**src/rtl/chess_display_pkg.sv**
```systemverilog
// Shared encodings for the chess VGA renderer: piece codes, RGB332 colours and the piece palette.
// Colours are packed {r[2:0], g[2:0], b[1:0]}.
package chess_display_pkg;

  typedef enum logic [2:0] {
    PIECE_EMPTY   = 3'd0,
    PIECE_PAWN    = 3'd1,
    PIECE_KNIGHT  = 3'd2,
    PIECE_BISHOP  = 3'd3,
    PIECE_ROOK    = 3'd4,
    PIECE_QUEEN   = 3'd5,
    PIECE_KING    = 3'd6,
    PIECE_INVALID = 3'd7
  } pieceType_e;

  typedef logic [7:0] rgb332_t;

  localparam rgb332_t COL_BLANK      = 8'h00;
  localparam rgb332_t COL_LIGHT      = 8'hF9;
  localparam rgb332_t COL_DARK       = 8'h88;
  localparam rgb332_t COL_BACKGROUND = 8'h01;
  localparam rgb332_t COL_CURSOR     = 8'hFC;
  localparam rgb332_t COL_SELECT     = 8'h1C;

  // Row 0 is white, row 1 is black; entries 0 and 7 are never displayed.
  localparam rgb332_t PIECE_PALETTE [2][8] = '{
    '{8'h00, 8'hFF, 8'hFE, 8'hFB, 8'hDF, 8'hFD, 8'hFA, 8'h00},
    '{8'h00, 8'h25, 8'h45, 8'h29, 8'h48, 8'h61, 8'h22, 8'h00}
  };

  function automatic int cntWidth(input int n);
    return (n > 1) ? $clog2(n) : 1;
  endfunction

endpackage

```
**src/rtl/chess_vga_renderer_if.sv**
```systemverilog
// Game-state inputs and VGA pin outputs of the chess renderer.
// master = game-state top side, slave = renderer side.
interface chess_vga_renderer_if;

  logic [255:0] board;
  logic [5:0]   cursorAddr;
  logic [5:0]   selectAddr;
  logic         selectEn;

  logic         hsync;
  logic         vsync;
  logic [2:0]   r;
  logic [2:0]   g;
  logic [1:0]   b;
  logic         frameStart;

  modport master (
    output board, cursorAddr, selectAddr, selectEn,
    input  hsync, vsync, r, g, b, frameStart
  );

  modport slave (
    input  board, cursorAddr, selectAddr, selectEn,
    output hsync, vsync, r, g, b, frameStart
  );

endinterface

```
**src/rtl/vga_timing_gen.sv**
```systemverilog
// Beam timing: pixel-enable divider plus h/v counters with active and raw sync flags.
// Sync outputs are high while inside the sync pulse; polarity is applied by the renderer.
module vga_timing_gen
  import chess_display_pkg::*;
#(
  parameter int PIX_DIV  = 4,
  parameter int H_ACTIVE = 640,
  parameter int H_FP     = 16,
  parameter int H_SYNC   = 96,
  parameter int H_BP     = 48,
  parameter int V_ACTIVE = 480,
  parameter int V_FP     = 10,
  parameter int V_SYNC   = 2,
  parameter int V_BP     = 33,
  localparam int H_TOTAL = H_ACTIVE + H_FP + H_SYNC + H_BP,
  localparam int V_TOTAL = V_ACTIVE + V_FP + V_SYNC + V_BP,
  localparam int HW      = cntWidth(H_TOTAL),
  localparam int VW      = cntWidth(V_TOTAL)
) (
  input  logic          clk_i,
  input  logic          rst_i,
  output logic          pixEn_o,
  output logic [HW-1:0] h_o,
  output logic [VW-1:0] v_o,
  output logic          active_o,
  output logic          hsync_o,
  output logic          vsync_o
);

  localparam int DW = cntWidth(PIX_DIV);
  localparam logic [DW-1:0] DIV_LAST = DW'(PIX_DIV - 1);
  localparam logic [HW-1:0] H_LAST   = HW'(H_TOTAL - 1);
  localparam logic [VW-1:0] V_LAST   = VW'(V_TOTAL - 1);

  logic [DW-1:0] divCnt_q, divCnt_d;
  logic [HW-1:0] hCnt_q, hCnt_d;
  logic [VW-1:0] vCnt_q, vCnt_d;

  assign pixEn_o = (divCnt_q == DIV_LAST);

  always_comb begin
    divCnt_d = divCnt_q + 1'b1;
    if (divCnt_q == DIV_LAST) begin
      divCnt_d = '0;
    end
  end

  always_comb begin
    hCnt_d = hCnt_q;
    vCnt_d = vCnt_q;
    if (pixEn_o) begin
      if (hCnt_q == H_LAST) begin
        hCnt_d = '0;
        vCnt_d = (vCnt_q == V_LAST) ? '0 : vCnt_q + 1'b1;
      end else begin
        hCnt_d = hCnt_q + 1'b1;
      end
    end
  end

  always_ff @(posedge clk_i or posedge rst_i) begin
    if (rst_i) begin
      divCnt_q <= '0;
      hCnt_q   <= '0;
      vCnt_q   <= '0;
    end else begin
      divCnt_q <= divCnt_d;
      hCnt_q   <= hCnt_d;
      vCnt_q   <= vCnt_d;
    end
  end

  assign h_o      = hCnt_q;
  assign v_o      = vCnt_q;
  assign active_o = (int'(hCnt_q) < H_ACTIVE) && (int'(vCnt_q) < V_ACTIVE);
  assign hsync_o  = (int'(hCnt_q) >= H_ACTIVE + H_FP) &&
                    (int'(hCnt_q) <  H_ACTIVE + H_FP + H_SYNC);
  assign vsync_o  = (int'(vCnt_q) >= V_ACTIVE + V_FP) &&
                    (int'(vCnt_q) <  V_ACTIVE + V_FP + V_SYNC);

endmodule

```
**src/rtl/chess_vga_renderer.sv**
```systemverilog
// Chess board VGA renderer: per-frame snapshot of game state, divider-free board geometry
// and a two-stage pixel pipeline with sync delayed to match the colour data.
module chess_vga_renderer
  import chess_display_pkg::*;
#(
  parameter int PIX_DIV   = 4,
  parameter int H_ACTIVE  = 640,
  parameter int H_FP      = 16,
  parameter int H_SYNC    = 96,
  parameter int H_BP      = 48,
  parameter int V_ACTIVE  = 480,
  parameter int V_FP      = 10,
  parameter int V_SYNC    = 2,
  parameter int V_BP      = 33,
  parameter bit SYNC_POL  = 1'b0,
  parameter int SQUARE_PX = 56,
  parameter int BOARD_X0  = 96,
  parameter int BOARD_Y0  = 16,
  parameter int INSET     = 12,
  parameter int BORDER_W  = 3
) (
  input logic                 clk_i,
  input logic                 rst_i,
  chess_vga_renderer_if.slave vga
);

  localparam int H_TOTAL  = H_ACTIVE + H_FP + H_SYNC + H_BP;
  localparam int V_TOTAL  = V_ACTIVE + V_FP + V_SYNC + V_BP;
  localparam int HW       = cntWidth(H_TOTAL);
  localparam int VW       = cntWidth(V_TOTAL);
  localparam int BOARD_PX = 8 * SQUARE_PX;
  localparam int OW       = cntWidth(SQUARE_PX);
  localparam logic [OW-1:0] OFF_LAST = OW'(SQUARE_PX - 1);

  logic          pixEn;
  logic          active;
  logic          hsRaw;
  logic          vsRaw;
  logic [HW-1:0] hPos;
  logic [VW-1:0] vPos;

  vga_timing_gen #(
    .PIX_DIV  (PIX_DIV),
    .H_ACTIVE (H_ACTIVE),
    .H_FP     (H_FP),
    .H_SYNC   (H_SYNC),
    .H_BP     (H_BP),
    .V_ACTIVE (V_ACTIVE),
    .V_FP     (V_FP),
    .V_SYNC   (V_SYNC),
    .V_BP     (V_BP)
  ) uTiming (
    .clk_i    (clk_i),
    .rst_i    (rst_i),
    .pixEn_o  (pixEn),
    .h_o      (hPos),
    .v_o      (vPos),
    .active_o (active),
    .hsync_o  (hsRaw),
    .vsync_o  (vsRaw)
  );

  // Snapshot at the first pixel of vertical blanking so the next frame never tears.
  logic         snapEvent;
  logic [255:0] boardSh_q;
  logic [5:0]   cursorSh_q;
  logic [5:0]   selectSh_q;
  logic         selectEnSh_q;
  logic         frameStart_q;

  assign snapEvent = pixEn && (hPos == '0) && (int'(vPos) == V_ACTIVE);

  always_ff @(posedge clk_i or posedge rst_i) begin
    if (rst_i) begin
      boardSh_q    <= '0;
      cursorSh_q   <= '0;
      selectSh_q   <= '0;
      selectEnSh_q <= 1'b0;
      frameStart_q <= 1'b0;
    end else begin
      frameStart_q <= snapEvent;
      if (snapEvent) begin
        boardSh_q    <= vga.board;
        cursorSh_q   <= vga.cursorAddr;
        selectSh_q   <= vga.selectAddr;
        selectEnSh_q <= vga.selectEn;
      end
    end
  end

  logic          active_q, hs1_q, vs1_q;
  logic          inX_q, inX_d, inY_q, inY_d;
  logic [OW-1:0] xOff_q, xOff_d, yOff_q, yOff_d;
  logic [2:0]    col_q, col_d, row_q, row_d;

  // Offsets step from the previous pixel's values; vertical ones only move at line start.
  always_comb begin
    inX_d  = (int'(hPos) >= BOARD_X0) && (int'(hPos) < BOARD_X0 + BOARD_PX);
    inY_d  = (int'(vPos) >= BOARD_Y0) && (int'(vPos) < BOARD_Y0 + BOARD_PX);
    xOff_d = '0;
    col_d  = '0;
    if (inX_d && int'(hPos) != BOARD_X0) begin
      if (xOff_q == OFF_LAST) begin
        col_d = col_q + 1'b1;
      end else begin
        xOff_d = xOff_q + 1'b1;
        col_d  = col_q;
      end
    end
    yOff_d = yOff_q;
    row_d  = row_q;
    if (hPos == '0) begin
      yOff_d = '0;
      row_d  = '0;
      if (inY_d && int'(vPos) != BOARD_Y0) begin
        if (yOff_q == OFF_LAST) begin
          row_d = row_q + 1'b1;
        end else begin
          yOff_d = yOff_q + 1'b1;
          row_d  = row_q;
        end
      end
    end
  end

  always_ff @(posedge clk_i or posedge rst_i) begin
    if (rst_i) begin
      active_q <= 1'b0;
      hs1_q    <= 1'b0;
      vs1_q    <= 1'b0;
      inX_q    <= 1'b0;
      inY_q    <= 1'b0;
      xOff_q   <= '0;
      yOff_q   <= '0;
      col_q    <= '0;
      row_q    <= '0;
    end else if (pixEn) begin
      active_q <= active;
      hs1_q    <= hsRaw;
      vs1_q    <= vsRaw;
      inX_q    <= inX_d;
      inY_q    <= inY_d;
      xOff_q   <= xOff_d;
      yOff_q   <= yOff_d;
      col_q    <= col_d;
      row_q    <= row_d;
    end
  end

  logic [5:0] square;
  logic [3:0] piece;
  logic       onBorder;
  logic       inPiece;
  rgb332_t    pixel_d, pixel_q;
  logic       hsync_q, vsync_q;

  always_comb begin
    square   = {row_q, col_q};
    piece    = boardSh_q[{square, 2'b00} +: 4];
    onBorder = (int'(xOff_q) < BORDER_W) || (int'(xOff_q) >= SQUARE_PX - BORDER_W) ||
               (int'(yOff_q) < BORDER_W) || (int'(yOff_q) >= SQUARE_PX - BORDER_W);
    inPiece  = (int'(xOff_q) >= INSET) && (int'(xOff_q) < SQUARE_PX - INSET) &&
               (int'(yOff_q) >= INSET) && (int'(yOff_q) < SQUARE_PX - INSET);
    pixel_d  = COL_BLANK;
    if (!active_q) begin
      pixel_d = COL_BLANK;
    end else if (!(inX_q && inY_q)) begin
      pixel_d = COL_BACKGROUND;
    end else if (square == cursorSh_q && onBorder) begin
      pixel_d = COL_CURSOR;
    end else if (selectEnSh_q && square == selectSh_q && onBorder) begin
      pixel_d = COL_SELECT;
    end else if (piece[2:0] != PIECE_EMPTY && piece[2:0] != PIECE_INVALID && inPiece) begin
      pixel_d = PIECE_PALETTE[piece[3]][piece[2:0]];
    end else if (row_q[0] ^ col_q[0]) begin
      pixel_d = COL_DARK;
    end else begin
      pixel_d = COL_LIGHT;
    end
  end

  always_ff @(posedge clk_i or posedge rst_i) begin
    if (rst_i) begin
      pixel_q <= COL_BLANK;
      hsync_q <= ~SYNC_POL;
      vsync_q <= ~SYNC_POL;
    end else if (pixEn) begin
      pixel_q <= pixel_d;
      hsync_q <= hs1_q ? SYNC_POL : ~SYNC_POL;
      vsync_q <= vs1_q ? SYNC_POL : ~SYNC_POL;
    end
  end

  assign vga.r          = pixel_q[7:5];
  assign vga.g          = pixel_q[4:2];
  assign vga.b          = pixel_q[1:0];
  assign vga.hsync      = hsync_q;
  assign vga.vsync      = vsync_q;
  assign vga.frameStart = frameStart_q;

endmodule

```
**src/flat_wrapper.sv**
```systemverilog
// flat-port wrapper written by rule: the top's interface ports become plain ports
module chess_vga_renderer_flat import chess_display_pkg::*;
#(
  parameter int PIX_DIV   = 4,
  parameter int H_ACTIVE  = 640,
  parameter int H_FP      = 16,
  parameter int H_SYNC    = 96,
  parameter int H_BP      = 48,
  parameter int V_ACTIVE  = 480,
  parameter int V_FP      = 10,
  parameter int V_SYNC    = 2,
  parameter int V_BP      = 33,
  parameter bit SYNC_POL  = 1'b0,
  parameter int SQUARE_PX = 56,
  parameter int BOARD_X0  = 96,
  parameter int BOARD_Y0  = 16,
  parameter int INSET     = 12,
  parameter int BORDER_W  = 3
)
  (clk_i, rst_i, vga_board, vga_cursorAddr, vga_selectAddr, vga_selectEn, vga_hsync, vga_vsync, vga_r, vga_g, vga_b, vga_frameStart);
  chess_vga_renderer_if vga_i ();
  input logic clk_i;
  input logic rst_i;
  input wire logic [$bits(vga_i.board)-1:0] vga_board;
  input wire logic [$bits(vga_i.cursorAddr)-1:0] vga_cursorAddr;
  input wire logic [$bits(vga_i.selectAddr)-1:0] vga_selectAddr;
  input wire logic [$bits(vga_i.selectEn)-1:0] vga_selectEn;
  output wire logic [$bits(vga_i.hsync)-1:0] vga_hsync;
  output wire logic [$bits(vga_i.vsync)-1:0] vga_vsync;
  output wire logic [$bits(vga_i.r)-1:0] vga_r;
  output wire logic [$bits(vga_i.g)-1:0] vga_g;
  output wire logic [$bits(vga_i.b)-1:0] vga_b;
  output wire logic [$bits(vga_i.frameStart)-1:0] vga_frameStart;
  assign vga_i.board = vga_board;
  assign vga_i.cursorAddr = vga_cursorAddr;
  assign vga_i.selectAddr = vga_selectAddr;
  assign vga_i.selectEn = vga_selectEn;
  assign vga_hsync = vga_i.hsync;
  assign vga_vsync = vga_i.vsync;
  assign vga_r = vga_i.r;
  assign vga_g = vga_i.g;
  assign vga_b = vga_i.b;
  assign vga_frameStart = vga_i.frameStart;
  chess_vga_renderer #(.PIX_DIV(PIX_DIV), .H_ACTIVE(H_ACTIVE), .H_FP(H_FP), .H_SYNC(H_SYNC), .H_BP(H_BP), .V_ACTIVE(V_ACTIVE), .V_FP(V_FP), .V_SYNC(V_SYNC), .V_BP(V_BP), .SYNC_POL(SYNC_POL), .SQUARE_PX(SQUARE_PX), .BOARD_X0(BOARD_X0), .BOARD_Y0(BOARD_Y0), .INSET(INSET), .BORDER_W(BORDER_W)) u_core (.clk_i(clk_i), .rst_i(rst_i), .vga(vga_i));
endmodule
```
**config.mk**
```make
export PLATFORM = asap7
export DESIGN_NAME = chess_vga_renderer_flat
export DESIGN_NICKNAME = d
export VERILOG_FILES = /design/src/rtl/chess_display_pkg.sv /design/src/rtl/chess_vga_renderer_if.sv /design/src/rtl/vga_timing_gen.sv /design/src/rtl/chess_vga_renderer.sv /design/src/flat_wrapper.sv
export SDC_FILE = /design/constraint.sdc
export NUM_CORES = 1
export LEC_CHECK = 0
export BUFFER_PORTS_ARGS = -buffer_cell BUFx2_ASAP7_75t_R
export CORE_UTILIZATION = 58
export CORNER = BC
export CTS_CLUSTER_DIAMETER = 20
export CTS_CLUSTER_SIZE = 16
export DETAILED_ROUTE_END_ITERATION = 8
export PLACE_DENSITY_LB_ADDON = 0.3
export SLEW_MARGIN = 20
export SYNTH_ARGS = -nofsm -noshare
export SYNTH_HDL_FRONTEND = slang
export SYNTH_SLANG_ARGS = --single-unit
```
**constraint.sdc**
```tcl
# times in ps, capacitances in fF
create_clock -name clk_i -period 1460 [get_ports clk_i]
set_clock_uncertainty 5 [all_clocks]
set_input_delay 292 -clock clk_i [delete_from_list [all_inputs] [get_ports clk_i]]
set_output_delay 292 -clock clk_i [all_outputs]
set_load 10 [all_outputs]
```
Yosys cells after proc, flatten, opt, wreduce, memory -nomap -nowiden
Cells that the tools add are included.

storage, ports and cells
  flip-flop bits (word level) = 325
  output and inout bits = 11

cells by class
  order comparisons = 20
  $add $sub $neg = 7
  reductions and logical operators = 27
  equal/unequal tests = 13
  muxes and demuxes = 25
  bitwise gates (word level) = 3
  shift operators = 1

operators by type and width
  operator                 number
  $shiftx A256 B9 Y4       1
  $mux W64                 2
  $mux W56                 1
  $mux W8                  7
  $eq A10 B10 Y1 const B   3
  $lt A10 B10 Y1 const B   3
  $lt A10 B9 Y1 const B    3
  $bmux W8 S3              1
  $mux W6                  4
  $add A10 B1 Y10 const B  2
  $mux W10                 2
  $logic_and A1 B1 Y1      18
  $add A6 B1 Y6 const B    2
  $eq A6 B6 Y1             2
  $eq A6 B6 Y1 const B     2
  $ge A6 B4 Y1 const B     2
  $ge A6 B6 Y1 const B     2
  $lt A6 B2 Y1 const B     2
  $lt A6 B6 Y1 const B     2
  $mux W3                  4
  $ge A10 B10 Y1 const B   1
  $ge A10 B5 Y1 const B    1
  $ge A10 B7 Y1 const B    1
  $ge A10 B9 Y1 const B    1
  other kinds (20)         27

Logic depth before layout (Yosys ltp)
Gate-level depths: netlist (run 1).

  depth after elaboration = 13
  depth in mapped cells = 13

Modules after synthesis
From an unflattened synthesis (run 1), not the netlist that was laid out.

second synthesis, totals
  cells, all modules = 1,743
  area total of the unflattened synthesis = 253.677 µm²

modules (own cells, without submodules)
  module              instances  cells each  area an instance (µm²)  sequential area each (µm²)
  chess_vga_renderer  1          1,626       236.181                 114.861
  vga_timing_gen      1          117         17.496                  8.340

Least setup slack after synthesis (run 1)
Ideal clock, no wire load.

  kind = flip-flop to output port
  start = register u_core.pixel_q[2]
  end = output vga_g[0]
  buffers on the path = 0
  arrival = 76.3 ps
  path slack = 1,086.7 ps
  stages on the path, launching flop included = 2
  path through = DFFASRHQNx1 > INVx1

RTL lines
  what                    line                       RTL
  from (decl)             chess_vga_renderer.sv:154  rgb332_t pixel_d, pixel_q;
  from (signal assigned)  chess_vga_renderer.sv:188  pixel_q <= pixel_d;
  to (decl)               flat_wrapper.sv:31         output wire logic [$bits(vga_i.g)-1:0] vga_g;

No word-level cell between the ends.

==> impl_metrics.ini, run 1 <==
[cts]
post-cts-setup-buffers = 0
post_cts_resized = 0
cts_sinks = 325
tritoncts = done
clk_path_buf_depth = 3
hold_buffers = 0
cts_buffers = 24
path_clk_slew_ps = 15
htreeDepth = 1
clkLatencyLatePin_ps = 76
clockRootBuffer = BUFx4

[power]
power.total_mw = 0.395
cellPowerDensity_nw_per_um2 = 1370
leakagePower_nw = 149
ir_drop_mv = 0.802

[critical_path]
crit_fanout = 129
worst-endpoint-required_ps = 1551
worst-setup-path-type = input port to asynchronous set/reset pin
cp-end-kind = asynchronous set/reset pin
crit_path_start_kind = input port
worst_ep_arrival_time_ps = 614
r2r_cells = 7

[synthesis]
synth_commonest_cells = NAND2x1, DFFASRHQNx1, OA21x2
avgSynthCellArea_um2 = 0.150
synth_flop_cell = DFFASRHQNx1
synth_cell_types = 40
yosysSeqAreaShare_pct = 49.1
synth_top_area_cell = DFFASRHQNx1
synth_most_common_cell = NAND2x1
yosysTopAreaCellShare_pct = 49.1
syn_inst = 1671
synth_area_leaders = DFFASRHQNx1, OA21x2, NAND2x1, BUFx2, AND2x2
ys_warn_count = 1
synth-seq-cells = 325
ys_async_sr_fraction_pct = 100
syn_area_um2 = 251

[layout]
area_delta_synth_final_pct = 14.7
layout-drive-gt1-share_pct = 38.7
seq_area_um2 = 123
antennaDiodeCount = 0
fill_cells = 2169
multi_input_area_um2 = 115
nets = 2466

[run_status]
violations = max-slew violations
status = finished, violations left

[sta]
slew_headroom_pct = -10.3
fmax_ghz = 1.91
rsz0062_at_grt = false
setup_tns_ps = 0
fin_crit_ps = 523
worstMarginPinSlew_ps = 353
post-route-period-util_pct = 35.9
setup_viol = 0
maxSlewViolCount = 37
hold_violations = 0

[min_path]
min_path_cells = 1
worstHoldPathType = register to register

[run]
max_cap_viol_count = 0

[route]
dr.pass1.iters = 6
vias = 17700
antenna_left = 0
route.detailed.drc = 0
drt-vias-per-instance = 7.56
drt_iter0_markers = 516
wl_per_cell_um = 2.49
wirelength_um = 5850

[global_route]
grt_max_degree = 130
grt_pass1_vias = 16400
grt_remaining_overflow = 0
grt_pass1_wl_um = 8940
track_usage_pct = 13.5

[floorplanning]
core-area_um2 = 426
initial_utilization_pct = 58.9
core.rowCount = 76
ios = 282
die_y_um = 22.8
die_area_um2 = 520
die_w_um = 22.8

[placement]
dp_hpwl_um = 4050
portBuffers = 281
routabilityCongestion = 0.569
[power by group]
part / switching (mW) / internal [mW] / leakage, nW / total (mW)
combinational: 0.0203 / 0.0127 / 113 / 0.0331
sequential: 0 / 0.182 / 32.5 / 0.182
clock: 0.106 / 0.0743 / 3.71 / 0.180
[state kept, by name (all words and copies together), names as in the netlist, 2 cells and up]
signal / flops
u_core.boardSh_q: 256
u_core.uTiming.h_o: 10
u_core.uTiming.v_o: 10
u_core.pixel_q: 8
u_core.cursorSh_q: 6
u_core.selectSh_q: 6
u_core.xOff_q: 6
u_core.yOff_q: 6
u_core.col_q: 3
u_core.row_q: 3
u_core.uTiming.divCnt_q: 2
[final cells by class]
class                   count  share of cell area (%)
multi-input cells        1147                    40.1
well taps                 152                    1.54
clock inverters             1                   0.112
tie cells                 325                    4.94
repair buffers            294                    7.78
clock buffers              25                    1.44
inverters                  78                    1.21
flip-flops and latches    325                    42.8
[critical path, cell delays in order]
cell and delay [ps]:
BUFx2 13, INVx3 35, BUFx6f 44, BUFx3 73
[kinds of logic (layout without fill, tap and decap cells)]
kind of cell / count (synthesis) / in the layout / share of synthesized area (%)
flops: 325 / 325 / 49.1
xor+xnor: 33 / 33 / 2.12
buf+inv: 198 / 398 / 4.88
simple gates: 574 / 574 / 20.3
compound gates: 540 / 540 / 23.5
other cells: 1 / 325 / 0.0174
[final timing paths]
check | slack [ps] | startpoint | end
worst min register to register | 35 | u_core.vs1_q | u_core.vs1_q
worst max-delay path | 937 | rst_i | u_core.boardSh_q[175]
min in group asynchronous | 225 | rst_i | u_core.selectSh_q[1]
worst max register to register | 949 | u_core.uTiming.divCnt_q[0] | u_core.boardSh_q[142]
worst min-delay path | 35 | u_core.vs1_q | u_core.vs1_q
max in group clk_i | 949 | u_core.uTiming.divCnt_q[0] | u_core.boardSh_q[142]
[per-layer routing]
layer  up-vias  global-route usage, %  routed length, µm  share of wire, %
M3        1452                   27.7               2900                50
M4         238                   3.76                795                14
M2        9697                   32.1               1940                33
M1        6357                      -                  -                 -
M7           -                      0                  0                 0
M6           0                      0                  0                 0
M5           0                   2.87                213               3.6
[through the flow]
| step | instance area [µm²] | setup WS, ps | hold WS [ps] | utilization, % | cells |
|---|---|---|---|---|---|
| 2_1_floorplan | 265 | 324 | 31.8 | - | 1995 |
| 3_5_place_dp | 283 | 930 | 33.8 | 66.5 | 2320 |
| 3_3_place_gp | 283 | 937 | 33.3 | 66.4 | 2319 |
| 4_1_cts | 287 | 1000 | 34.0 | 67.5 | 2346 |
| 5_1_grt | 288 | 961 | 35.6 | 67.6 | 2347 |
| 6_report | 288 | 937 | 35.0 | 67.6 | 2347 |
[cell usage in the layout (no fill, tap or decap), types with 22 or more instances in the layout]
master and count:
OA211x2 54, DFFASRHQNx1 325, OAI21x1 45, BUFx2 281
TIEHIx1 325, OA21x2 297, OR2x2 36, INVx1 76
OR3x1 46, BUFx8 22, AND2x2 81, AO21x1 76
NAND2x1 343
Note: power is estimated with default switching activity, not from simulation.
==> inputs of run 2 (changes only) <==
ABC_AREA = 1   (was not set)
clock period = 550 ps   (was 1460 ps; I/O delays follow)
==> run 2 against run 1 <==
Effect of this change: the run now ends clean; highest routed layer unchanged; via count is 10% higher; critical path depth rose by 13; cell area rose by 10%; sequential cell count did not move; routed wire length increased by 8.3%; critical path type is now register to register; die area up 9.1%; clock power grew to 4.0 times the previous value.
==> impl_metrics.ini, run 2 <==
[synthesis]
synth-seq-cells = 325
ys_async_sr_fraction_pct = 100
synth_commonest_cells = NOR2x1, DFFASRHQNx1, AO21x1
avgSynthCellArea_um2 = 0.138
synth_cell_types = 36
yosysTopAreaCellShare_pct = 44.7
synth_flop_cell = DFFASRHQNx1
syn_inst = 1995
synth_most_common_cell = NOR2x1
ys_warn_count = 1
syn_area_um2 = 276
synth_area_leaders = DFFASRHQNx1, NOR2x1, AO21x1, AOI21x1, OAI21x1
yosysSeqAreaShare_pct = 44.7
synth_top_area_cell = DFFASRHQNx1

[sta]
rsz0062_at_grt = false
hold_violations = 0
fin_crit_ps = 468
post-route-period-util_pct = 85.0
worstMarginPinSlew_ps = 227
maxSlewViolCount = 0
setup_viol = 0
setup_tns_ps = 0
slew_headroom_pct = 29.0
hold_slack_ps = 31.7
fmax_ghz = 2.14

[placement]
portBuffers = 281
dp_hpwl_um = 4630
routabilityCongestion = 0.575

[critical_path]
crit_fanout = 60
timing.rr.start = u_core.col_q[0]
crit_path_start_kind = register
rrSetupSlack_ps = 82
reg2reg_to = u_core.pixel_q[6]
r2r_cells = 17
worst-setup-path-type = register to register
worst-endpoint-required_ps = 597
worst_ep_arrival_time_ps = 515
cp-end-kind = register

[layout]
top_register = u_core.boardSh_q
largest_register_ffs = 256
final_cell_mix = NOR2x1, DFFASRHQNx1, TIEHIx1
seq_area_um2 = 123
antennaDiodeCount = 0
area_delta_synth_final_pct = 14.7
final_common_cell = NOR2x1
fill_cells = 2409
multi_input_area_um2 = 134
layout-drive-gt1-share_pct = 17.8
nets = 2801

[floorplanning]
core-area_um2 = 470
core.rowCount = 80
ios = 282
die_y_um = 23.8
die_area_um2 = 567
initial_utilization_pct = 58.7
die_w_um = 23.8

[power]
ir_drop_mv = 4.46
leakagePower_nw = 166
cellPowerDensity_nw_per_um2 = 4060

[cts]
clk_path_buf_depth = 3
hold_buffers = 0
tritoncts = done
path_clk_slew_ps = 11
clockRootBuffer = BUFx8
clkLatencyLatePin_ps = 75
cts_sinks = 325
htreeDepth = 1
post_cts_resized = 0
cts_buffers = 24
post-cts-setup-buffers = 0

[route]
drt-vias-per-instance = 7.28
wl_per_cell_um = 2.36
route.detailed.drc = 0
vias = 19600
wirelength_um = 6340
dr.pass1.iters = 6
drt_iter0_markers = 474
antenna_left = 0

[global_route]
track_usage_pct = 13.4
grt_pass1_wl_um = 9790
grt_max_degree = 111
grt_pass1_vias = 18300
grt_remaining_overflow = 0

[run_status]
status = finished, final reports clean

[min_path]
worstHoldPathType = register to register
min_path_cells = 0
hp-start = u_core.uTiming.divCnt_q[0]
holdPathEnd = u_core.uTiming.divCnt_q[0]

[run]
max_cap_viol_count = 0
## run 2: cell families after synthesis
kind of cell / count (synthesis) / synth area share (%)
AOI/OAI and AO/OA: 681 / 25.6
and+or+nand+nor: 664 / 21.5
DFF: 325 / 44.7
buffers and inverters: 299 / 6.79
xor gates and xnor gates: 25 / 1.45
other: 1 / 0.0159
## run 2: power by group
part / switching, mW / total, mW / internal (mW)
Sequential: 0 / 0.486 / 0.486
Combinational: 0.0543 / 0.0894 / 0.0350
Clock: 0.317 / 0.711 / 0.393
## run 2: worst max-delay path: stages (launching register included)
cell and delay [ps]:
DFFASRHQNx1 52, BUFx6f 31, BUFx16f 31, BUFx6f 52
AND2x2 25, INVx1 7, NAND2x1 8, AOI21x1 13
OAI21x1 12, AOI21x1 12, OAI21x1 14, NAND2x2 23
AOI21x1 14, OAI21x1 24, NAND2x2 15, NAND2x1 15
AOI21x1 9, OAI21x1 10
## run 2: area by class of cell
class                      instances  area share [%]
multi-input combinational       1370            42.3
sequential                       325            38.9
timing repair buffer             313            7.85
tie                              325            4.49
inverter                         171            2.42
clock buffer                      25            2.40
tap                              160            1.47
clock inverter                     1           0.101
## run 2: worst max-delay path by stage
| stage | start | cells after the start | slack [ps] | to |
|---|---|---|---|---|
| after floorplan | rst_i | 1 | 11 | u_core.vga.hsync |
| final | u_core.col_q[0] | 17 | 82 | u_core.pixel_q[6] |
| after CTS | u_core.col_q[0] | 16 | 122 | u_core.pixel_q[6] |
| after detailed placement | u_core.col_q[0] | 16 | 128 | u_core.pixel_q[6] |
| after global placement | u_core.col_q[0] | 16 | 139 | u_core.pixel_q[5] |
| after global routing | u_core.col_q[0] | 17 | 87 | u_core.pixel_q[6] |
## run 2: per-stage QoR
stage / total power, mW / area, µm² / std cells / util [%] / setup WS [ps]
2_1_floorplan: 0.532 / 290 / 2319 / - / 10.6
3_3_place_gp: 0.584 / 308 / 2662 / 65.5 / 139
3_5_place_dp: 0.584 / 308 / 2662 / 65.5 / 128
4_1_cts: 1.29 / 316 / 2688 / 67.2 / 122
5_1_grt: 1.32 / 317 / 2690 / 67.3 / 87.3
6_report: 1.29 / 317 / 2690 / 67.3 / 82.4
## run 2: per-layer routing
layer  GRT usage (%)  wire [µm]  vias to the layer above
M2              31.5       2100                    10800
M6                 0          0                        0
M7                 0          0                        -
M3              28.6       3240                     1400
M4              3.08        780                      196
M5              2.35        220                        0
M1                 -          -                     7230
==> inputs of run 3 (changes only) <==
CORE_UTILIZATION = 45   (was 58)
==> run 3 against run 2 <==
Effect of this change: first-iteration DRC count fell by 11%; setup slack improved by 30 ps; register-to-register slack improved by 30 ps; clock power rose by 1%; count of clock-buffer cells in the layout did not move; sequential cell count did not move; sequential power barely moved; sequential share of layout area fell by 0.11 points; critical endpoint unchanged; largest power group unchanged.
==> impl_metrics.ini, run 3 (same netlist as run 2, synthesis figures left out) <==
[cts]
post-cts-setup-buffers = 0
cts_sinks = 325
post_cts_resized = 0
hold_buffers = 0
cts_buffers = 24
clkLatencyLatePin_ps = 76
clk_path_buf_depth = 3
clockRootBuffer = BUFx8
path_clk_slew_ps = 14
htreeDepth = 1
tritoncts = done

[power]
power.total_mw = 1.30
ir_drop_mv = 2.17
cellPowerDensity_nw_per_um2 = 4080
leakagePower_nw = 166

[placement]
portBuffers = 281
placed_cells = 2693
dp_hpwl_um = 4800
routabilityCongestion = 0.590
placed_cell_area_um2 = 309

[min_path]
hp-start = u_core.uTiming.divCnt_q[0]
worstHoldPathType = register to register

[route]
drt-vias-per-instance = 7.20
drt_iter0_markers = 422
antenna_left = 0
vias = 19600
wl_per_cell_um = 2.43
wirelength_um = 6600
dr.pass1.iters = 4
route.detailed.drc = 0

[sta]
maxSlewViolCount = 0
fin_crit_ps = 438
setup_tns_ps = 0
hold_violations = 0
setup_viol = 0
rsz0062_at_grt = false
hold_slack_ps = 31.4
slew_headroom_pct = 17.3
fmax_ghz = 2.29
worstMarginPinSlew_ps = 265
post-route-period-util_pct = 79.6

[floorplanning]
core-area_um2 = 608
die_area_um2 = 716
die_w_um = 26.8
initial_utilization_pct = 45.4
ios = 282
core.rowCount = 91
die_y_um = 26.8

[layout]
final-instance-count-excl-fill = 2720
largest_register_ffs = 256
layout-drive-gt1-share_pct = 18.1
antennaDiodeCount = 0
top_register = u_core.boardSh_q
area_delta_synth_final_pct = 15.1
final_common_cell = NOR2x1
design_area_um2 = 317
nets = 2809
final_cell_mix = NOR2x1, DFFASRHQNx1, TIEHIx1

[critical_path]
crit_slowest_cell = DFFASRHQNx1
worst-setup-path-type = register to register
worstSetupStartpoint = u_core.col_q[0]
crit_path_start_kind = register
worst-endpoint-required_ps = 602
crit_fanout = 45
crit_chain = INVx4, BUFx6f, AOI21x1, OAI21x1, AOI21x1, OAI21x1, NAND3x1, NOR2x1, NOR2x2, AOI21x1, OAI21x1, NAND2x2, NAND2x1, AOI21x1, OAI21x1
cpPeakStageDelay_ps = 59
worst_ep_arrival_time_ps = 489
cp-end-kind = register
path_delay_family = compound AO/OA/AOI/OAI gates
critPathBufInv = 2
timing.rr.start = u_core.col_q[0]

[global_route]
grt_pass1_wl_um = 9940
grt_pass1_vias = 17900
grt_max_degree = 118
track_usage_pct = 10.9
grt_remaining_overflow = 0

[run_status]
status = finished, final reports clean

[run]
max_cap_viol_count = 0
[run 3: changes by cell type in the layout (fill, tap and decap cells not counted)]
cell and change:
BUFx6f +2, BUFx16f -1, BUFx24 -1, BUFx3 +8
[run 3: cell type report]
class                   count  area (µm²)
clock buffers              25        7.58
clock inverters             1       0.321
fillers                  3104         290
inverters                 171        7.67
multi-input cells        1370         134
flip-flops and latches    325         123
well taps                 182        5.31
tie cells                 325        14.2
repair buffers            321        25.1
[run 3: path summary, 6_finish.rpt]
path,end,slack [ps],cells after the start
hold / removal,u_core.uTiming.divCnt_q[0],31,0
setup / recovery,u_core.pixel_q[6],112,15
min in group asynchronous,u_core.boardSh_q[141],41,2
max in group asynchronous,u_core.boardSh_q[102],343,4
hold reg to reg,u_core.uTiming.divCnt_q[0],31,0
setup reg to reg,u_core.pixel_q[6],112,15
[run 3: stage by stage]
stage | worst slack [ps] | utilization (%)
finish | 112 | 52.2
global route | 116 | 52.2
CTS | 157 | 52.2
detailed placement | 162 | 50.9
global placement | 167 | 50.9
floorplan | 10.6 | -
[run 3: where the power goes]
group	leakage, nW	internal, mW	switching [mW]
clock network	7.77	0.393	0.326
logic	125	0.0355	0.0551
registers	32.5	0.485	0
total	166	0.914	0.381
[run 3: metal layers]
metal	routed length [µm]	global-route usage, %	vias to the layer above	share of wire [%]
M6	0	0	0	0
M2	2440	26.1	10900	37
M3	3280	22.6	1241	50
M1	-	-	7246	-
M5	221	2.12	0	3.4
M4	661	2.57	197	10
M7	0	0	-	0
